--- src/rtl/jk_register_bank.sv ---
// jk_register_bank: WIDTH JK flip-flops with a shared prescaler, parallel load and an up/down counter mode.
// Rev 1.0
`default_nettype none

module jk_register_bank #(
  parameter int WIDTH = 8,
  parameter int DIV   = 50_000_000
) (
  input  logic             clk,
  input  logic             rst_n,
  input  logic [WIDTH-1:0] j,
  input  logic [WIDTH-1:0] k,
  input  logic [1:0]       mode,
  input  logic             load,
  input  logic [WIDTH-1:0] d,
  output logic             clk_out,
  output logic [WIDTH-1:0] q,
  output logic [WIDTH-1:0] qbar,
  output logic             carry
);

  localparam int             CW        = (DIV > 1) ? $clog2(DIV) : 1;
  localparam logic [CW-1:0]  LAST      = CW'(DIV - 1);
  localparam logic [CW-1:0]  CNT_ONE   = CW'(1);
  localparam logic [WIDTH-1:0] Q_ONE   = WIDTH'(1);
  localparam logic [1:0]     MODE_JK   = 2'b00;
  localparam logic [1:0]     MODE_UP   = 2'b01;
  localparam logic [1:0]     MODE_DN   = 2'b10;

  logic [CW-1:0]    count;
  logic             tick;
  logic [WIDTH-1:0] q_next;
  logic             carry_next;

  // With DIV=1 the count is pinned at 0, so tick is permanently high.
  assign tick = (count == LAST);

  always_comb begin
    q_next     = q;
    carry_next = 1'b0;
    case (mode)
      MODE_JK: q_next = (j & ~q) | (~k & q);
      MODE_UP: begin
        q_next     = q + Q_ONE;
        carry_next = &q;
      end
      MODE_DN: begin
        q_next     = q - Q_ONE;
        carry_next = ~|q;
      end
      default: q_next = q;
    endcase
  end

  // qbar is a separate register loaded with the complement of q's next value.
  always_ff @(posedge clk or negedge rst_n) begin
    if (!rst_n) begin
      q       <= '0;
      qbar    <= '1;
      clk_out <= 1'b0;
      carry   <= 1'b0;
      count   <= '0;
    end else if (load) begin
      q       <= d;
      qbar    <= ~d;
      count   <= '0;
      carry   <= 1'b0;
    end else if (tick) begin
      q       <= q_next;
      qbar    <= ~q_next;
      count   <= '0;
      clk_out <= ~clk_out;
      carry   <= carry_next;
    end else begin
      count   <= count + CNT_ONE;
      carry   <= 1'b0;
    end
  end

endmodule

`default_nettype wire

--- config.mk ---
export PLATFORM = ihp-sg13g2
export DESIGN_NAME = jk_register_bank
export DESIGN_NICKNAME = d
export VERILOG_FILES = /design/src/rtl/jk_register_bank.sv
export SDC_FILE = /design/constraint.sdc
export NUM_CORES = 1
export LEC_CHECK = 0
export BUFFER_PORTS_ARGS = -buffer_cell sg13g2_buf_2
export CORE_AREA = 20 20 124 117
export DETAILED_ROUTE_END_ITERATION = 10
export DIE_AREA = 0 0 144 137
export PLACE_DENSITY = 0.88
export SYNTH_ARGS = -nofsm -noshare
export SYNTH_HDL_FRONTEND = slang
export SYNTH_SLANG_ARGS = --single-unit
--- constraint.sdc ---
create_clock -name clk -period 1.2 [get_ports clk]
set_input_delay 0.24 -clock clk [delete_from_list [all_inputs] [get_ports clk]]
set_output_delay 0.24 -clock clk [all_outputs]
set_load 0.01 [all_outputs]
==> impl_metrics.toml, run 1 <==
[status]
status = "finished with violations"
violations = "setup timing"

[clock_network]
cts_inserted_buffers = 9
insertion_delay_ns = 0.22
cts_tree = "built"
clock_path_buffers = 2
htreeDepth = 3
hold_buffers = 0
path_clk_slew_ns = 0.05
cts.sink_count = 44
ctsRootBufferMaster = "buf_4"

[sta]
setup_viol = 30
post-route-min-period_ns = 1.33
fin_ws_ns = -0.130
timing.hold.ws_ns = 0.197
drv_slew = 0
fanout_violations = 0
min_period_over_period_pct = 111
finalHoldViolations = 0
rsz0062_at_grt = "true"
skew_ns = 0.00817
fmax_ghz = 0.752
timing.slew.headroom_pct = 91.0
max_slew.worst_pin.slew_ns = 0.225

[logic_synthesis]
synth_nets = 353
netlist_area_sq_um = 4890
ys_seq_elements = 44
seq_area_frac_synth_pct = 44.0
ys_warn_count = 1
synth_cells = 324
ys_types = 30
syn_avg_cell_area_sq_um = 15.1

[power_and_ir_drop]
power_mw = 3.04
leakage_nw = 236
cellPowerDensity_nw_per_um2 = 482
peakVddDrop_mv = 4.11

[finish]
nNetsFinal = 480
final_area_sq_um = 6310
diodes = 0
area_growth_pct = 29.0
final_layout_size_suffix_gt1_share_pct = 27.4
n_fill_cell = 430

[floorplanning]
rows = 24
tapcell.inserted = 0
initial_core_util_pct = 52.0
die_area_sq_um = 19700
dieHeight_microns = 137
fp.dieW_microns = 144
io_pins = 47
fp.coreArea_sq_um = 9410

[setup_path]
path_class = "register to register"
crit_arrival_ns = 1.44
cp-start-kind = "register"
r2r_setup_slack_ns = -0.13
crit_path_frequent_cell = "buf_2"
critical_path_required_ns = 1.31
crit_path_max_fanout = 2
critPathSlowestCell = "dfrbpq_1"
critPathTopFamily = "simple AND/OR/NAND/NOR gates"
path_buf_inv = 3
crit_path_end_kind = "register"
worstPathCellList = "nand4_1, buf_2, nor4_2, buf_1, buf_2, and3_1, and4_1, o21ai_1"
critPathMaxStageDelay_ns = 0.19

[detailed_routing]
vias_per_cell = 6.29
drcViolationCount = 0
routed_wirelength_mm = 11.1
wire_per_inst_microns = 24.4
first_iter_violations = 314
vias = 2867
ant_nets = 0
drt_pass1_iterations = 4

[global_routing]
metal2_usage_pct = 20.5
antenna_found_initial = 0
gr-total-overflow = 0
grtUsagemetal3_pct = 10.3
grt_busiest_layer = "Metal2"
grt_pass1_wl_mm = 17.1
grt_max_degree = 9
gr-usage-metal4_pct = 0.162
grt_pass1_vias = 2699
grt_usage_pct = 7.40

[place]
dp_hpwl_mm = 8.12
numPortBuffers = 46
place.gp.congestion = 0.519
placed_area_sq_um = 5720

[flow_run]
cap_violations = 0

[min_path]
hp-class = "input pin to register"
where the power goes:
part	total (mW)	switching (mW)	internal (mW)
clock network	0.643	0.329	0.314
registers	2.06	0.0303	2.02
logic	0.346	0.199	0.147
total	3.04	0.558	2.49
through the flow:
step / TNS [ns] / setup WS, ns / cells / util (%)
floorplan: -0.111 / -0.0413 / 324 / -
global placement: -0.409 / -0.0496 / 424 / 60.9
detailed placement: -0.945 / -0.111 / 424 / 60.9
CTS: -0.743 / -0.0795 / 451 / 64.4
global route: -3.81 / -0.220 / 456 / 67.1
finish: -1.58 / -0.130 / 456 / 67.1
cells in the mapped netlist:
cell type	number	area share, %
mux2_1	1	0.37
dfrbpq_1	44	44
buf_2	2	0.37
nand3_1	16	3.0
o21ai_1	22	4.1
and4_1	8	2.4
a21o_1	2	0.52
nand2b_1	3	0.56
xor2_1	8	2.4
buf_8	2	0.96
inv_1	18	2.0
and3_1	6	1.6
a221oi_1	6	1.8
and2_1	4	0.74
or3_1	2	0.52
nor3_1	10	1.9
nor2b_1	4	0.74
nand3b_1	3	0.78
buf_1	15	2.2
a22oi_1	3	0.67
nor4_1	10	2.2
nand2_1	27	4.0
or2_1	7	1.3
buf_4	2	0.59
a21oi_1	18	3.3
nor2_1	43	6.4
or4_1	2	0.59
nor4_2	3	1.3
nand4_1	14	3.1
xnor2_1	19	5.6
timing repair:
| action | 4_1_cts | 5_1_grt |
|---|---|---|
| pin swaps | 19 | 29 |
| setup buffers | 11 | 8 |
| endpoints found under the setup margin | 26 | 33 |
| resized for setup | 13 | 44 |
registers in the layout, indices dropped and copies added (netlist names):
register and cells:
carry 1, q 8, clk_out 1, count 26, qbar 8
metal layers:
layer | part of all wire [%] | wire, microns
Metal3 | 41 | 4550
Metal4 | 8.0 | 894
Metal2 | 51 | 5670
Metal5 | 0.22 | 24
tightest hold or removal path, delay by kind of cell:
| kind | cells | cell delay [ns] |
|---|---|---|
| AOI/OAI and AO/OA | 1 | 0.04 |
| and+or+nand+nor | 1 | 0.05 |
| buffers and inverters | 1 | 0.06 |
cell families after synthesis:
logic type	count (synthesis)	synth area share, %
AND/OR/NAND/NOR	162	31.0
AO/OA/AOI/OAI	51	10.4
flip-flops	44	44.0
multiplexers	1	0.371
XOR/XNOR	27	8.01
buffers and inverters	39	6.16
layout make-up:
type                            instances  area (sq um)  area share, %
Sequential cell                        44          2160           34.2
Clock buffer                           12           152           2.41
Clock inverter                          4          21.8          0.345
Multi-Input combinational cell        241          2650           42.0
Inverter                               18          98.0           1.55
Timing Repair Buffer                  137          1230           19.4
path summary, 6_finish.rpt:
kind / start / cells after the start / end
worst min register to register: clk_out / 1 / clk_out
min in group asynchronous: rst_n / 1 / count[12]
worst max-delay path: count[15] / 8 / q[6]
worst min-delay path: d[5] / 3 / q[5]
worst max register to register: count[15] / 8 / q[6]
max in group asynchronous: rst_n / 3 / count[1]
cells in the final DEF, fill, tap and decap left out:
cell / synthesis / final
buf_4: 2 / 16
and2_1: 4 / 4
nand3_1: 16 / 16
o21ai_1: 22 / 22
dfrbpq_2: 0 / 3
or4_1: 2 / 2
or3_1: 2 / 2
nor2_1: 43 / 31
nor2b_1: 4 / 4
mux2_1: 1 / 1
nor3_1: 10 / 7
nand2_1: 27 / 26
a221oi_1: 6 / 6
buf_2: 2 / 64
a21oi_1: 18 / 9
xor2_1: 8 / 8
nor4_1: 10 / 1
nor2_2: 0 / 12
a22oi_1: 3 / 3
nand2_2: 0 / 1
and3_1: 6 / 6
nor3_2: 0 / 3
a21oi_2: 0 / 9
and4_1: 8 / 7
a21o_1: 2 / 2
or2_1: 7 / 7
dfrbpq_1: 44 / 41
nand4_1: 14 / 14
inv_1: 18 / 22
nand2b_1: 3 / 3
buf_8: 2 / 4
nor4_2: 3 / 12
buf_1: 15 / 65
xnor2_1: 19 / 19
and4_2: 0 / 1
nand3b_1: 3 / 3
(Power assumes the default switching activity.)
==> run 2, diff against run 1 <==
==> constraint.sdc (replaced) <==
create_clock -name clk -period 1.2 [get_ports clk]
set_input_delay 0.24 -clock clk [delete_from_list [all_inputs] [get_ports clk]]
set_output_delay 0.24 -clock clk [all_outputs]
set_load 0.1 [all_outputs]
==> impl_metrics.toml, run 2 (same netlist as run 1, synthesis figures left out) <==
[status]
status = "finished with violations"
violations = "setup timing"

[detailed_routing]
first_iter_violations = 153
wl_metal2_mm = 5.82
vias_per_cell = 6.21
drcViolationCount = 0
routed_wirelength_mm = 11.0
wire_per_inst_microns = 25.1
drt_pass1_iterations = 4
metal3_length_mm = 4.43
ant_nets = 0
vias = 2727
dr_wl_metal4_microns = 732

[sta]
rsz0062_at_grt = "true"
fin_ws_ns = -0.0831
drv_slew = 0
timing.hold.ws_ns = 0.159
skew_ns = 0.0133
min_period_over_period_pct = 107
fmax_ghz = 0.779
post-route-min-period_ns = 1.28
max_slew.worst_pin.slew_ns = 0.239
fanout_violations = 0
timing.slew.headroom_pct = 90.5
finalHoldViolations = 0
setup_viol = 27

[setup_path]
crit_path_start = "count[13]"
crit_arrival_ns = 1.39
critPathSlowestCell = "nor4_2"
crit_path_end_kind = "register"
cp-start-kind = "register"
path_class = "register to register"
rr_startpoint = "count[13]"
worstPathCellList = "nand4_1, buf_2, nor4_2, buf_1, nand4_1, nor4_2, nor3_2"
critical_path_required_ns = 1.30
critPathMaxStageDelay_ns = 0.24
crit_path_max_fanout = 2

[finish]
final_cell_count_no_fill = 439
mostFrequentLayoutCells = "buf_2 (60), buf_1 (55), dfrbpq_1 (35)"
final_layout_size_suffix_gt1_share_pct = 28.7
top_register = "count"
fin_util_pct = 65.6
diodes = 0
area_growth_pct = 26.1
reg_top3 = "count (26), q (8), qbar (8)"
nNetsFinal = 463
final_common_cell = "buf_2"
largest_reg_flops = 26
n_fill_cell = 484

[flow_run]
cap_violations = 0

[global_routing]
antenna_found_initial = 0
grt_max_degree = 9
gr-total-overflow = 0
grt_pass1_vias = 2649
grt_pass1_wl_mm = 16.6
grt_usage_pct = 7.11

[place]
dp_slack_ns = -0.0570
numPortBuffers = 46
place.gp.congestion = 0.539
dp_hpwl_mm = 8.29
dp.cells = 415

[min_path]
hp-class = "input pin to register"
worstHoldStart = "load"

[power_and_ir_drop]
cellPowerDensity_nw_per_um2 = 523
leakage_nw = 236
peakVddDrop_mv = 5.34
power_mw = 3.22

[floorplanning]
fp.coreArea_sq_um = 9410
io_pins = 47
tapcell.inserted = 0
fp.dieW_microns = 144
dieHeight_microns = 137
initial_core_util_pct = 52.0
rows = 24
die_area_sq_um = 19700

[clock_network]
htreeDepth = 3
cts.sink_count = 44
path_clk_slew_ns = 0.05
cts_tree = "built"
ctsRootBufferMaster = "buf_4"
cts_inserted_buffers = 9
hold_buffers = 0
clock_path_buffers = 2
insertion_delay_ns = 0.23
==> run 2: cell types whose count changed in the layout (fill, tap and decap cells not counted), sizes merged <==
cell and change:
buf -17
==> run 2: final cells by class <==
type | count | area (sq um) | share of cell area (%)
flip-flops and latches | 44 | 2170 | 35.2
clock buffers | 12 | 152 | 2.47
clock inverters | 4 | 21.8 | 0.353
inverters | 18 | 98.0 | 1.59
multi-input cells | 241 | 2640 | 42.8
repair buffers | 120 | 1080 | 17.6
==> run 2: path summary, 6_finish.rpt <==
kind / endpoint / slack [ns] / cells past startpoint
setup / recovery: qbar[7] / -0.08 / 7
hold / removal: count[0] / 0.16 / 2
setup reg to reg: qbar[7] / -0.08 / 7
hold reg to reg: clk_out / 0.30 / 1
max in group asynchronous: qbar[1] / 0.64 / 3
min in group asynchronous: count[21] / 0.24 / 1
==> run 2: power breakdown <==
| group | switching (mW) | internal (mW) |
|---|---|---|
| logic | 0.351 | 0.152 |
| registers | 0.0353 | 2.03 |
| clock network | 0.340 | 0.314 |
==> run 2: per-stage QoR <==
step	instance area [sq um]	TNS, ns
after detailed placement	5650	-0.941
after global placement	5650	0
final	6170	-1.11
after floorplan	5000	-0.122
after CTS	5930	-0.0629
after global routing	6170	-3.29
==> run 2: worst max-delay path, delay by kind of cell, from the launching register on <==
kind	cells	cell delay, ns
DFF	1	0.20
buffers and inverters	2	0.24
and+or+nand+nor	5	0.71
==> run 2: what timing repair did <==
action                     CTS  global route
setup endpoints to repair   32            36
gates resized for setup     15            39
setup buffers                3             6
pin swaps                   10            27
==> run 2: routing by layer <==
| layer | vias up | part of all wire, % | global-route usage [%] |
|---|---|---|---|
| Metal2 | 1218 | 53 | 18.2 |
| Metal1 | 1388 | - | - |
| Metal3 | 118 | 40 | 10.8 |
| Metal4 | 3 | 6.7 | 0.370 |
| Metal5 | - | 0.24 | 0 |
